--- src/rtl/lc4_cmp_sched_if.sv ---
// lc4_cmp_sched_if: requester, comparator and response signals of the shared LC4 comparator scheduler
//   r0_*/r1_*  request channels (valid/ready, op, operands a/b)
//   cmp_a/b    operands to the shared comparator; cmp_16..cmpui_19 its results
//   resp_*     one-entry response buffer (valid/ready, id, data, nzp); done_cnt completed handshakes
interface lc4_cmp_sched_if #(
    parameter int DATA_W = 16,
    parameter int CNT_W  = 16
);
    logic              r0_valid, r0_ready, r1_valid, r1_ready;
    logic [1:0]        r0_op, r1_op;
    logic [DATA_W-1:0] r0_a, r0_b, r1_a, r1_b;
    logic [DATA_W-1:0] cmp_a, cmp_b, cmp_16, cmpu_17, cmpi_18, cmpui_19;
    logic              resp_valid, resp_ready, resp_id;
    logic [DATA_W-1:0] resp_data;
    logic [2:0]        resp_nzp;
    logic [CNT_W-1:0]  done_cnt;
    modport master (
        output r0_valid, r0_op, r0_a, r0_b, r1_valid, r1_op, r1_a, r1_b,
        output cmp_16, cmpu_17, cmpi_18, cmpui_19, resp_ready,
        input  r0_ready, r1_ready, cmp_a, cmp_b, resp_valid, resp_id, resp_data, resp_nzp, done_cnt
    );
    modport slave (
        input  r0_valid, r0_op, r0_a, r0_b, r1_valid, r1_op, r1_a, r1_b,
        input  cmp_16, cmpu_17, cmpi_18, cmpui_19, resp_ready,
        output r0_ready, r1_ready, cmp_a, cmp_b, resp_valid, resp_id, resp_data, resp_nzp, done_cnt
    );
endinterface

--- src/rtl/lc4_cmp_sched.sv ---
// lc4_cmp_sched: round-robin sharing of one LC4 comparator between two requesters with a one-entry response buffer
//   clk, rst_n  clock and asynchronous active-low reset
//   bus         lc4_cmp_sched_if slave: request channels, comparator operands/results, response buffer
module lc4_cmp_sched #(
    parameter int DATA_W = 16,
    parameter int CNT_W  = 16
) (
    input logic               clk,
    input logic               rst_n,
    lc4_cmp_sched_if.slave    bus
);
    typedef enum logic {EMPTY, FULL} state_t;
    state_t            r_state;
    logic              r_last, r_id;
    logic [DATA_W-1:0] r_data;
    logic [2:0]        r_nzp;
    logic [CNT_W-1:0]  r_cnt;
    logic              w_can, w_any, w_gnt, w_acc;
    logic [1:0]        w_op;
    logic [DATA_W-1:0] w_res;
    assign w_can = (r_state == EMPTY) | bus.resp_ready;
    assign w_any = bus.r0_valid | bus.r1_valid;
    // on contention alternate away from the last accepted requester
    assign w_gnt = (bus.r0_valid & bus.r1_valid) ? ~r_last : bus.r1_valid;
    assign bus.r0_ready = w_can & bus.r0_valid & ~w_gnt;
    assign bus.r1_ready = w_can & bus.r1_valid & w_gnt;
    assign w_acc = bus.r0_ready | bus.r1_ready;
    assign w_op = w_gnt ? bus.r1_op : bus.r0_op;
    assign bus.cmp_a = w_any ? (w_gnt ? bus.r1_a : bus.r0_a) : '0;
    assign bus.cmp_b = w_any ? (w_gnt ? bus.r1_b : bus.r0_b) : '0;
    assign w_res = w_op == 2'd0 ? bus.cmp_16 : w_op == 2'd1 ? bus.cmpu_17 : w_op == 2'd2 ? bus.cmpi_18 : bus.cmpui_19;
    assign bus.resp_valid = (r_state == FULL);
    assign bus.resp_id = r_id;
    assign bus.resp_data = r_data;
    assign bus.resp_nzp = r_nzp;
    assign bus.done_cnt = r_cnt;
    always_ff @(posedge clk or negedge rst_n) begin
        if (!rst_n) begin
            r_state <= EMPTY;
            r_last  <= 1'b1;
            r_id    <= 1'b0;
            r_data  <= '0;
            r_nzp   <= 3'b000;
            r_cnt   <= '0;
        end else begin
            if (r_state == FULL && bus.resp_ready)
                r_cnt <= r_cnt + 1'b1;
            if (w_acc) begin
                r_state <= FULL;
                r_last  <= w_gnt;
                r_id    <= w_gnt;
                r_data  <= w_res;
                r_nzp   <= {w_res[DATA_W-1], w_res == '0, ~w_res[DATA_W-1] & (w_res != '0)};
            end else if (bus.resp_ready) begin
                r_state <= EMPTY;
            end
        end
    end
endmodule

--- src/flat_wrapper.sv ---
// flat-port wrapper written by rule: the top's interface ports become plain ports
module lc4_cmp_sched_flat 
#(
    parameter int DATA_W = 16,
    parameter int CNT_W  = 16
)
  (clk, rst_n, bus_r0_valid, bus_r0_op, bus_r0_a, bus_r0_b, bus_r1_valid, bus_r1_op, bus_r1_a, bus_r1_b, bus_cmp_16, bus_cmpu_17, bus_cmpi_18, bus_cmpui_19, bus_resp_ready, bus_r0_ready, bus_r1_ready, bus_cmp_a, bus_cmp_b, bus_resp_valid, bus_resp_id, bus_resp_data, bus_resp_nzp, bus_done_cnt);
  lc4_cmp_sched_if #(.DATA_W(DATA_W), .CNT_W(CNT_W)) bus_i ();
  input logic clk;
  input logic rst_n;
  input wire logic [$bits(bus_i.r0_valid)-1:0] bus_r0_valid;
  input wire logic [$bits(bus_i.r0_op)-1:0] bus_r0_op;
  input wire logic [$bits(bus_i.r0_a)-1:0] bus_r0_a;
  input wire logic [$bits(bus_i.r0_b)-1:0] bus_r0_b;
  input wire logic [$bits(bus_i.r1_valid)-1:0] bus_r1_valid;
  input wire logic [$bits(bus_i.r1_op)-1:0] bus_r1_op;
  input wire logic [$bits(bus_i.r1_a)-1:0] bus_r1_a;
  input wire logic [$bits(bus_i.r1_b)-1:0] bus_r1_b;
  input wire logic [$bits(bus_i.cmp_16)-1:0] bus_cmp_16;
  input wire logic [$bits(bus_i.cmpu_17)-1:0] bus_cmpu_17;
  input wire logic [$bits(bus_i.cmpi_18)-1:0] bus_cmpi_18;
  input wire logic [$bits(bus_i.cmpui_19)-1:0] bus_cmpui_19;
  input wire logic [$bits(bus_i.resp_ready)-1:0] bus_resp_ready;
  output wire logic [$bits(bus_i.r0_ready)-1:0] bus_r0_ready;
  output wire logic [$bits(bus_i.r1_ready)-1:0] bus_r1_ready;
  output wire logic [$bits(bus_i.cmp_a)-1:0] bus_cmp_a;
  output wire logic [$bits(bus_i.cmp_b)-1:0] bus_cmp_b;
  output wire logic [$bits(bus_i.resp_valid)-1:0] bus_resp_valid;
  output wire logic [$bits(bus_i.resp_id)-1:0] bus_resp_id;
  output wire logic [$bits(bus_i.resp_data)-1:0] bus_resp_data;
  output wire logic [$bits(bus_i.resp_nzp)-1:0] bus_resp_nzp;
  output wire logic [$bits(bus_i.done_cnt)-1:0] bus_done_cnt;
  assign bus_i.r0_valid = bus_r0_valid;
  assign bus_i.r0_op = bus_r0_op;
  assign bus_i.r0_a = bus_r0_a;
  assign bus_i.r0_b = bus_r0_b;
  assign bus_i.r1_valid = bus_r1_valid;
  assign bus_i.r1_op = bus_r1_op;
  assign bus_i.r1_a = bus_r1_a;
  assign bus_i.r1_b = bus_r1_b;
  assign bus_i.cmp_16 = bus_cmp_16;
  assign bus_i.cmpu_17 = bus_cmpu_17;
  assign bus_i.cmpi_18 = bus_cmpi_18;
  assign bus_i.cmpui_19 = bus_cmpui_19;
  assign bus_i.resp_ready = bus_resp_ready;
  assign bus_r0_ready = bus_i.r0_ready;
  assign bus_r1_ready = bus_i.r1_ready;
  assign bus_cmp_a = bus_i.cmp_a;
  assign bus_cmp_b = bus_i.cmp_b;
  assign bus_resp_valid = bus_i.resp_valid;
  assign bus_resp_id = bus_i.resp_id;
  assign bus_resp_data = bus_i.resp_data;
  assign bus_resp_nzp = bus_i.resp_nzp;
  assign bus_done_cnt = bus_i.done_cnt;
  lc4_cmp_sched #(.DATA_W(DATA_W), .CNT_W(CNT_W)) u_core (.clk(clk), .rst_n(rst_n), .bus(bus_i));
endmodule
--- config.mk ---
export PLATFORM = ihp-sg13g2
export DESIGN_NAME = lc4_cmp_sched_flat
export DESIGN_NICKNAME = d
export VERILOG_FILES = /design/src/rtl/lc4_cmp_sched_if.sv /design/src/rtl/lc4_cmp_sched.sv /design/src/flat_wrapper.sv
export SDC_FILE = /design/constraint.sdc
export NUM_CORES = 1
export LEC_CHECK = 0
export ABC_AREA = 1
export BUFFER_PORTS_ARGS = -buffer_cell sg13g2_buf_2
export CORE_ASPECT_RATIO = 0.8
export CORE_MARGIN = 20
export CORE_UTILIZATION = 25
export DETAILED_ROUTE_END_ITERATION = 10
export PLACE_DENSITY = 0.5
export SYNTH_ARGS = -nofsm -noshare
export SYNTH_HDL_FRONTEND = slang
export SYNTH_SLANG_ARGS = --single-unit
--- constraint.sdc ---
create_clock -name clk -period 4.53 [get_ports clk]
set_clock_uncertainty 0.05 [all_clocks]
set_input_delay 0.906 -clock clk [delete_from_list [all_inputs] [get_ports clk]]
set_output_delay 0.906 -clock clk [all_outputs]
set_load 0.005 [all_outputs]
[Word level (Yosys, flattened, before mapping)]
Index checks and enable logic that the tools add are counted.
Storage, ports and cells
  register bits: 38
  output and inout bits: 71
Operators by class
  add/subtract/negate cells: 1
  equality and inequality tests: 2
  multiplexer cells: 11
  bitwise gates (word level): 13
  reductions and logical operators: 5
Operators by type and width (number)
  16-bit two-way mux: 7
  16-bit by 1-bit adder with 16-bit output, second input constant: 1
  16-bit logical NOT: 1
  16-bit nonzero test: 1
  1-bit bitwise AND: 6
  1-bit inverter: 4
  1-bit two-way mux: 3
  1-bit OR: 3
  2-bit by 1-bit equality test with 1-bit output, second input constant: 1
  2-bit equality test, second input constant: 1
  2-bit logical NOT: 1
  2-bit two-way mux: 1
  2-bit nonzero test: 1
  1-bit logical AND: 1

[Longest topological paths before layout]
Gate-level depths: netlist of run 1.
  depth after elaboration: 9
  depth in mapped cells: 17

[Worst setup path after synthesis of run 1]
OpenSTA, ideal clock, no wires.
  kind: input to output
  start point: in bus_r0_valid
  end point: out bus_cmp_a[0]
  arrival: 1.415 ns
  slack: 2.159 ns
  cell stages on the path: 6
  cell sequence: a21oi_1 -> nor2b_1 -> buf_1 -> buf_1 -> nand2_1 -> o21ai_1
Between the ends
  word-level cells in the longest chain between the ends: 4
RTL lines
  start, declared: RTL line flat_wrapper.sv:11  | input wire logic [$bits(bus_i.r0_valid)-1:0] bus_r0_valid;
  1-bit bitwise AND: RTL line lc4_cmp_sched.sv:24  | assign w_gnt = (bus.r0_valid & bus.r1_valid) ? ~r_last : bus.r1_valid;
  1-bit two-way mux: RTL line lc4_cmp_sched.sv:24
  16-bit two-way mux: RTL line lc4_cmp_sched.sv:29  | assign bus.cmp_a = w_any ? (w_gnt ? bus.r1_a : bus.r0_a) : '0;
  16-bit two-way mux *: RTL line lc4_cmp_sched.sv:29
  end, declared: RTL line flat_wrapper.sv:26  | output wire logic [$bits(bus_i.cmp_a)-1:0] bus_cmp_a;
Mark *: on every way between the ends. The rest lies on a longest branch, timed or not.

[Worst setup path in the final report of run 1]
  start point: in bus_r0_valid
  end point: out bus_cmp_b[4]
Between the ends
  word-level cells in the longest chain between the ends: 4
RTL lines
  1-bit bitwise AND: RTL line lc4_cmp_sched.sv:24
  1-bit two-way mux: RTL line lc4_cmp_sched.sv:24
  16-bit two-way mux: RTL line lc4_cmp_sched.sv:30  | assign bus.cmp_b = w_any ? (w_gnt ? bus.r1_b : bus.r0_b) : '0;
  16-bit two-way mux *: RTL line lc4_cmp_sched.sv:30
  end, declared: RTL line flat_wrapper.sv:27  | output wire logic [$bits(bus_i.cmp_b)-1:0] bus_cmp_b;
Marks and branches as above.

==> flow_summary.json, run 1 <==
{
  "status": "finished clean",
  "routed_wl_mm": 15.6,
  "rrSetupSlack_ns": 2.75,
  "worstPathRequired_ns": 3.57,
  "io_buffers": 207,
  "htreeDepth": 3,
  "fin_crit_sh_pct": 67.6,
  "synth_cell_types": 21,
  "yosysWarnings": 1,
  "ant_nets": 0,
  "dieHeight_um": 162,
  "syn_inst": 370,
  "period_needed_ns": 3.06,
  "drv_fanout": 0,
  "syn_area_um2": 4660,
  "worst_hold_slack_ns": 0.228,
  "cts_tree": "done",
  "drv_slew": 0,
  "clkSinkCount": 37,
  "stdcell_count": 600,
  "maxCapViolations": 0,
  "postLayoutCoreUtil_pct": 38.4,
  "hold_depth": 1,
  "timing.fmax_ghz": 0.327,
  "grt.overflow.total": 0,
  "reg2reg_from": "u_core.r_last$_DFFE_PN1P_",
  "hold_path.startpoint": "u_core.bus.done_cnt[15]$_DFFE_PN0P_",
  "gp_congestion": 0.582,
  "final_nets": 736,
  "register_area_um2": 1810,
  "ys_ff_latch": 37,
  "clock_path_buffers": 2,
  "seq_area_frac_synth_pct": 38.9,
  "synth_ff_type": "dfrbpq_1",
  "post-cts-setup-buffers": 0,
  "track_usage_pct": 6.58,
  "grt_pass1_vias": 3265,
  "cts_resized": 0,
  "drive_above_1_share_pct": 37.5,
  "die-area_um2": 31200,
  "rr_worst_depth": 16,
  "dp_slack_ns": 1.46,
  "num_vias": 2967,
  "taps": 0,
  "worst_slack_ns": 1.47,
  "worst-path-max-fanout": 8,
  "multi_input_area_um2": 2460,
  "setup_viol": 0,
  "ir_worst_vdd_mv": 2.94,
  "postPlaceCellArea_um2": 6610,
  "drc_errors": 0,
  "vias_per_cell": 4.95,
  "diodes": 0,
  "die_w_um": 193,
  "power.total_mw": 1.18,
  "max-slew-margin-rel_pct": 88.8,
  "p_leak_nw": 719,
  "cp-start-kind": "input port",
  "r2r-end": "u_core.bus.resp_nzp[0]$_DFFE_PN0P_",
  "grt_max_degree": 9,
  "clk_pin_slew_ns": 0.03,
  "syn_nets": 507,
  "hpwl_mm": 13.8,
  "grt_pass1_wl_mm": 22.8,
  "crit_type": "input port to primary output",
  "postLayoutCellArea_um2": 6840,
  "coreArea_um2": 17800,
  "final.setup.tns_ns": 0,
  "postCtsHoldBufs": 0,
  "area_growth_pct": 46.8,
  "tightest_slew_ns": 0.280,
  "finalHoldViolations": 0,
  "hold_path.class": "flop to flop",
  "start_util_pct": 26.1,
  "whs_endpoint": "u_core.bus.done_cnt[15]$_DFFE_PN0P_",
  "drt_iter0_drc": 95,
  "clk_latency_ns": 0.17,
  "numPlacedInstances": 588,
  "cts_buffers": 9,
  "ctsRootBufferMaster": "buf_8",
  "grt_antenna_before_repair": 0,
  "syn_area_per_cell_um2": 12.6,
  "num_io_pins": 208,
  "cp-end-kind": "primary output",
  "routedWlPerCell_um": 26.0,
  "final.fill_count": 1199,
  "fp-row-count": 31,
  "firstDrtPassIters": 4,
  "power_density_nw_per_um2": 173,
  "crit_arrival_ns": 2.10,
  "grt_setup_unrepaired": "false"
}
## flip-flops by register name (all words and copies together), names as in the netlist
| signal | flops |
|---|---|
| u_core.bus.resp_valid | 1 |
| u_core.r_last | 1 |
| u_core.bus.resp_data | 15 |
| u_core.bus.resp_id | 1 |
| u_core.bus.done_cnt | 16 |
| u_core.bus.resp_nzp | 3 |
## worst max-delay path, stage by stage
cell     delay (ns)
buf_2          0.07
a21oi_1        0.11
nor2b_1        0.22
buf_1          0.20
buf_1          0.18
buf_1          0.19
nand2_1        0.08
o21ai_1        0.05
buf_2          0.10
## kinds of logic after synthesis
group	count (synthesis)	synth area share, %
buffers and inverters	64	8.29
DFF	37	38.9
AOI/OAI and AO/OA	60	12.1
and+or+nand+nor	183	31.5
muxes	15	5.84
xor gates and xnor gates	11	3.43
## worst max-delay path by stage
stage                         endpoint    startpoint  slack [ns]  cells past startpoint
after floorplan           bus_cmp_a[0]  bus_r0_valid        2.16                      6
after global placement    bus_cmp_b[5]  bus_r0_valid        1.58                      9
after detailed placement  bus_cmp_b[4]  bus_r0_valid        1.46                      9
after CTS                 bus_cmp_b[4]  bus_r0_valid        1.46                      9
after global routing      bus_cmp_b[5]  bus_r0_valid        1.29                      9
final                     bus_cmp_b[4]  bus_r0_valid        1.47                      9
## Yosys cell counts (5+ instances only)
cell,count,area share (%)
nand2b_1,14,2.7
xnor2_1,7,2.2
buf_1,12,1.9
mux2_1,15,5.8
dfrbpq_1,37,39
nor2_1,24,3.7
nor2b_1,6,1.2
a21oi_1,19,3.7
a21o_1,5,1.4
nand3_1,23,4.5
nand2_2,5,1.2
o21ai_1,36,7.0
nand2_1,104,16
inv_1,47,5.5
## area by class of cell
cell class                      instances  area share (%)
Sequential cell                        37            26.5
Clock buffer                            9            3.10
Inverter                               48            3.85
Timing Repair Buffer                  234            30.3
Multi-Input combinational cell        269            36.0
Clock inverter                          3           0.239
## cell usage in the layout, fill, tap and decap left out
master / n
inv_2: 1
buf_2: 207
nor3_2: 3
buf_1: 27
nand3_1: 23
nor3_1: 1
mux2_1: 15
dfrbpq_1: 37
nand2_2: 5
nand2b_1: 14
nand4_1: 2
o21ai_1: 36
nand2_1: 104
xnor2_1: 7
nand3b_1: 1
buf_8: 9
nor2_1: 24
nor2b_1: 6
a21oi_1: 19
a21o_1: 5
xor2_1: 4
inv_1: 50
## power by group
part	total (mW)	switching (mW)	internal, mW
Combinational	0.341	0.163	0.178
Clock	0.236	0.0878	0.148
Sequential	0.603	0.0388	0.564
## metal layers
layer   routed length [µm]  up-vias  share of wire [%]  GRT usage, %
Metal3                8410       27                 54          12.7
Metal5                   0        -                  0             0
Metal4                 101        0               0.65        0.0430
Metal1                   -     1649                  -             -
Metal2                7090     1291                 45          13.5
Power figures use the tool's default switching activity.
==> run 2, diff against run 1 <==
- PLACE_DENSITY: 0.5 -> 0.52
- clock period: 4.53 -> 2.5 ns (I/O delays scaled with it)
==> run 2 against run 1 <==
Compared with the run above: first-iteration DRC count down 28%; total power up 82%; flip-flop and latch count unchanged; count of clock-buffer cells in the layout is the same; sequential share of layout area about the same; combinational power up 84%; highest routed layer unchanged.
==> flow_summary.json, run 2 (synthesis gave the netlist of run 1 again) <==
{
  "num_io_pins": 208,
  "diodes": 0,
  "final_nets": 737,
  "whs_endpoint": "u_core.bus.done_cnt[15]$_DFFE_PN0P_",
  "maxCapViolations": 0,
  "status": "finished clean",
  "fp-row-count": 31,
  "setup_viol": 0,
  "reg2reg_from": "u_core.r_last$_DFFE_PN1P_",
  "power_density_nw_per_um2": 313,
  "grt_max_degree": 9,
  "period_needed_ns": 2.05,
  "grt_setup_unrepaired": "false",
  "r2r-end": "u_core.bus.resp_nzp[0]$_DFFE_PN0P_",
  "worstPathRequired_ns": 1.95,
  "io_buffers": 207,
  "crit_arrival_ns": 1.50,
  "drive_above_1_share_pct": 37.6,
  "track_usage_pct": 6.62,
  "num_vias": 2978,
  "rr_worst_depth": 17,
  "hpwl_mm": 14.2,
  "timing.fmax_ghz": 0.488,
  "ir_worst_vdd_mv": 3.65,
  "grt.overflow.total": 0,
  "area_growth_pct": 47.0,
  "p_leak_nw": 718,
  "routedWlPerCell_um": 26.6,
  "ctsRootBufferMaster": "buf_8",
  "drv_fanout": 0,
  "htreeDepth": 3,
  "tightest_slew_ns": 0.289,
  "final.setup.tns_ns": 0,
  "drt_iter0_drc": 68,
  "cp-start-kind": "input port",
  "cts_resized": 0,
  "post-cts-setup-buffers": 0,
  "gp_congestion": 0.587,
  "cts_buffers": 9,
  "cp-end-kind": "primary output",
  "start_util_pct": 26.1,
  "finalHoldViolations": 0,
  "coreArea_um2": 17800,
  "mostFrequentLayoutCell": "buf_2",
  "clkSinkCount": 37,
  "dieHeight_um": 162,
  "grt_pass1_vias": 3209,
  "clock_path_buffers": 2,
  "hold_depth": 1,
  "fin_crit_sh_pct": 82.0,
  "worst_hold_slack_ns": 0.226,
  "crit_type": "input port to primary output",
  "drc_errors": 0,
  "hold_path.class": "flop to flop",
  "die-area_um2": 31200,
  "taps": 0,
  "rrSetupSlack_ns": 0.73,
  "postLayoutCoreUtil_pct": 38.4,
  "grt_pass1_wl_mm": 22.9,
  "firstDrtPassIters": 4,
  "vias_per_cell": 4.96,
  "max-slew-margin-rel_pct": 88.5,
  "clk_latency_ns": 0.17,
  "final.fill_count": 1195,
  "ant_nets": 0,
  "drv_slew": 0,
  "final_cell_mix": "208 x buf_2, 104 x nand2_1, 50 x inv_1",
  "die_w_um": 193,
  "cts_tree": "done",
  "worst-path-max-fanout": 7,
  "largest_reg_flops": 16,
  "grt_antenna_before_repair": 0,
  "postCtsHoldBufs": 0,
  "clk_pin_slew_ns": 0.03,
  "routed_wl_mm": 16.0,
  "hold_path.startpoint": "u_core.bus.done_cnt[15]$_DFFE_PN0P_"
}
==> run 2: changes by cell type in the layout (fill, tap and decap cells not counted), sizes merged <==
cell,change
buf,+1
==> run 2: worst max path at each step <==
| stage | startpoint | to | slack (ns) |
|---|---|---|---|
| after detailed placement | bus_resp_ready | u_core.bus.done_cnt[15]$_DFFE_PN0P_ | 0.33 |
| after floorplan | bus_resp_ready | u_core.bus.done_cnt[15]$_DFFE_PN0P_ | 0.73 |
| after global placement | bus_r0_valid | u_core.bus.resp_nzp[0]$_DFFE_PN0P_ | 0.40 |
| final | bus_r0_valid | bus_cmp_b[7] | 0.45 |
| after global routing | bus_r0_valid | bus_cmp_b[1] | 0.30 |
| after CTS | bus_r0_valid | bus_cmp_b[7] | 0.43 |
==> run 2: per-stage QoR <==
stage | worst slack (ns) | cell area, µm² | std cells | power (mW)
2_1_floorplan | 0.727 | 4660 | 370 | 1.38
3_5_place_dp | 0.325 | 6620 | 589 | 1.74
3_3_place_gp | 0.400 | 6620 | 589 | 1.74
6_report | 0.450 | 6850 | 601 | 2.15
4_1_cts | 0.429 | 6850 | 601 | 2.18
5_1_grt | 0.302 | 6850 | 601 | 2.28
==> run 2: power by group <==
| part | total [mW] | internal (mW) | switching [mW] |
|---|---|---|---|
| sequential | 1.09 | 1.02 | 0.0714 |
| combinational | 0.628 | 0.325 | 0.303 |
| clock | 0.426 | 0.267 | 0.158 |
| total | 2.15 | 1.61 | 0.532 |
==> run 2: critical path, stage by stage <==
cell	delay (ns)
buf_2	0.07
a21oi_1	0.10
nor2b_1	0.25
buf_2	0.19
buf_1	0.16
nand2_1	0.08
o21ai_1	0.05
buf_2	0.10
==> run 2: metal layers <==
metal   up-vias  global-route usage, %  part of all wire, %  routed length [µm]
Metal1     1657                      -                    -                   -
Metal2     1296                   13.5                   45                7150
Metal3       25                   12.9                   55                8720
Metal4        0                      0                 0.73                 116
Metal5        -                      0                    0                   0
==> run 2: area by class of cell <==
class	count	area [µm²]	area share (%)
inverter	48	263	3.84
sequential	37	1810	26.5
multi-input combinational	269	2460	35.9
clock inverter	3	16.3	0.238
clock buffer	9	212	3.10
timing repair buffer	235	2080	30.4
==> run 3, diff against run 2 <==
- PLACE_DENSITY: 0.52 -> 0.5
- clock period: 2.5 -> 2 ns (I/O delays scaled with it)
==> run 3 against run 2 <==
Compared with the run above: flip-flop and latch count unchanged; global-route usage increased by 0.16 points; worst setup slack got worse by 0.26 ns; routed wire length fell by 0.50%; cell count increased by 1.5%; register-to-register slack got worse by 0.45 ns; total power increased by 25%.
==> flow_summary.json, run 3 (synthesis gave the netlist of run 1 again) <==
{
  "ir_worst_vdd_mv": 4.49,
  "timing.fmax_ghz": 0.552,
  "final_nets": 746,
  "drv_slew": 0,
  "hold_path.startpoint": "u_core.bus.done_cnt[15]$_DFFE_PN0P_",
  "postLayoutCellArea_um2": 6910,
  "worst-path-max-fanout": 8,
  "post-cts-setup-buffers": 0,
  "whs_endpoint": "u_core.bus.done_cnt[15]$_DFFE_PN0P_",
  "p_leak_nw": 717,
  "grt_pass1_vias": 3318,
  "setup_viol": 0,
  "hold_depth": 1,
  "die_w_um": 193,
  "clock_path_buffers": 2,
  "start_util_pct": 26.1,
  "io_buffers": 207,
  "final.fill_count": 1191,
  "postCtsHoldBufs": 0,
  "ctsRootBufferMaster": "buf_8",
  "worstPathRequired_ns": 2.00,
  "num_io_pins": 208,
  "status": "finished clean",
  "grt_pass1_wl_mm": 23.6,
  "r2r-end": "u_core.bus.resp_nzp[0]$_DFFE_PN0P_",
  "rrSetupSlack_ns": 0.28,
  "max-slew-margin-rel_pct": 88.5,
  "grt_antenna_before_repair": 0,
  "period_needed_ns": 1.81,
  "fp-row-count": 31,
  "drive_above_1_share_pct": 37.0,
  "largest_reg_flops": 16,
  "cp-end-kind": "flop",
  "finalHoldViolations": 0,
  "ant_nets": 0,
  "clk_pin_slew_ns": 0.03,
  "cts_buffers": 9,
  "vias_per_cell": 4.91,
  "power_frac_comb_pct": 29.1,
  "drt_iter0_drc": 62,
  "firstDrtPassIters": 4,
  "worst_hold_slack_ns": 0.230,
  "grt_setup_unrepaired": "false",
  "p_clk_share_pct": 19.7,
  "seqPwrFrac_pct": 51.2,
  "die-area_um2": 31200,
  "num_vias": 2995,
  "cts_resized": 0,
  "diodes": 0,
  "area_growth_pct": 48.4,
  "switchingPower_mw": 0.666,
  "taps": 0,
  "gp_congestion": 0.608,
  "register_area_um2": 1810,
  "clkSinkCount": 37,
  "power_density_nw_per_um2": 389,
  "tightest_slew_ns": 0.289,
  "p_int_mw": 2.02,
  "reg2reg_from": "u_core.r_last$_DFFE_PN1P_",
  "crit_type": "input port to flop",
  "track_usage_pct": 6.78,
  "final_cell_mix": "208 x buf_2, 104 x nand2_1, 50 x inv_1",
  "dp_slack_ns": 0.0444,
  "drv_fanout": 0,
  "hold_path.class": "flop to flop",
  "htreeDepth": 3,
  "crit_arrival_ns": 1.81,
  "hpwl_mm": 14.3,
  "clk_latency_ns": 0.17,
  "routed_wl_mm": 15.9,
  "cts_tree": "done",
  "switching_share_pct": 24.8,
  "maxCapViolations": 0,
  "power.total_mw": 2.69,
  "postPlaceCellArea_um2": 6680,
  "coreArea_um2": 17800,
  "grt.overflow.total": 0,
  "mostFrequentLayoutCell": "buf_2",
  "grt_max_degree": 9,
  "final.setup.tns_ns": 0,
  "dieHeight_um": 162,
  "multi_input_area_um2": 2460,
  "worst_slack_ns": 0.188,
  "routedWlPerCell_um": 26.1,
  "rr_worst_depth": 15,
  "cp-start-kind": "input port",
  "drc_errors": 0,
  "fin_crit_sh_pct": 90.6
}
==> run 3: cell types whose count changed in the layout (fill, tap and decap cells not counted) <==
cell / delta
buf_1: +9
==> run 3: per-stage QoR <==
stage,util (%),std cells
after floorplan,-,370
after global placement,37.5,598
after detailed placement,37.5,598
after CTS,38.8,610
after global routing,38.8,610
final,38.8,610
==> run 3: worst max-delay path by stage <==
stage	to	slack [ns]	startpoint
2_1_floorplan	u_core.bus.done_cnt[15]$_DFFE_PN0P_	0.33	bus_resp_ready
3_5_place_dp	u_core.bus.resp_nzp[0]$_DFFE_PN0P_	0.04	bus_r0_valid
5_1_grt	u_core.bus.resp_nzp[0]$_DFFE_PN0P_	0.01	bus_r0_valid
6_report	u_core.bus.resp_nzp[0]$_DFFE_PN0P_	0.19	bus_r0_valid
3_3_place_gp	u_core.bus.resp_nzp[0]$_DFFE_PN0P_	0.09	bus_r0_valid
4_1_cts	u_core.bus.resp_nzp[0]$_DFFE_PN0P_	0.22	bus_r0_valid
==> run 3: area by class of cell <==
type	instances	share of cell area [%]
Sequential cell	37	26.2
Clock buffer	9	3.07
Inverter	48	3.81
Timing Repair Buffer	244	31.1
Multi-Input combinational cell	269	35.6
Clock inverter	3	0.236
==> run 3: power by group through the flow <==
stage	Clock (mW)	Combinational, mW	Sequential, mW
6_report	0.530	0.783	1.38
5_1_grt	0.571	0.880	1.40
4_1_cts	0.543	0.802	1.38
3_5_place_dp	0	0.803	1.38
3_3_place_gp	0	0.797	1.39
2_1_floorplan	0	0.367	1.36
==> run 3: critical path, cell delays in order <==
cell	delay (ns)
buf_2	0.07
nand2_2	0.05
nand2_2	0.08
nand2_1	0.05
nand2_1	0.20
xnor2_1	0.31
nand2b_1	0.11
nand2_1	0.06
nand2_1	0.07
nor2_1	0.08
nand2_1	0.06
nor2_1	0.13
nand2_1	0.08
nand2_1	0.04
nand2_1	0.04
==> run 3: metal layers <==
layer   global-route usage [%]  vias up  routed length, µm
Metal2                    14.7     1305               7370
Metal1                       -     1672                  -
Metal4                       0        0                 79
Metal5                       0        -                  0
Metal3                    12.6       18               8460
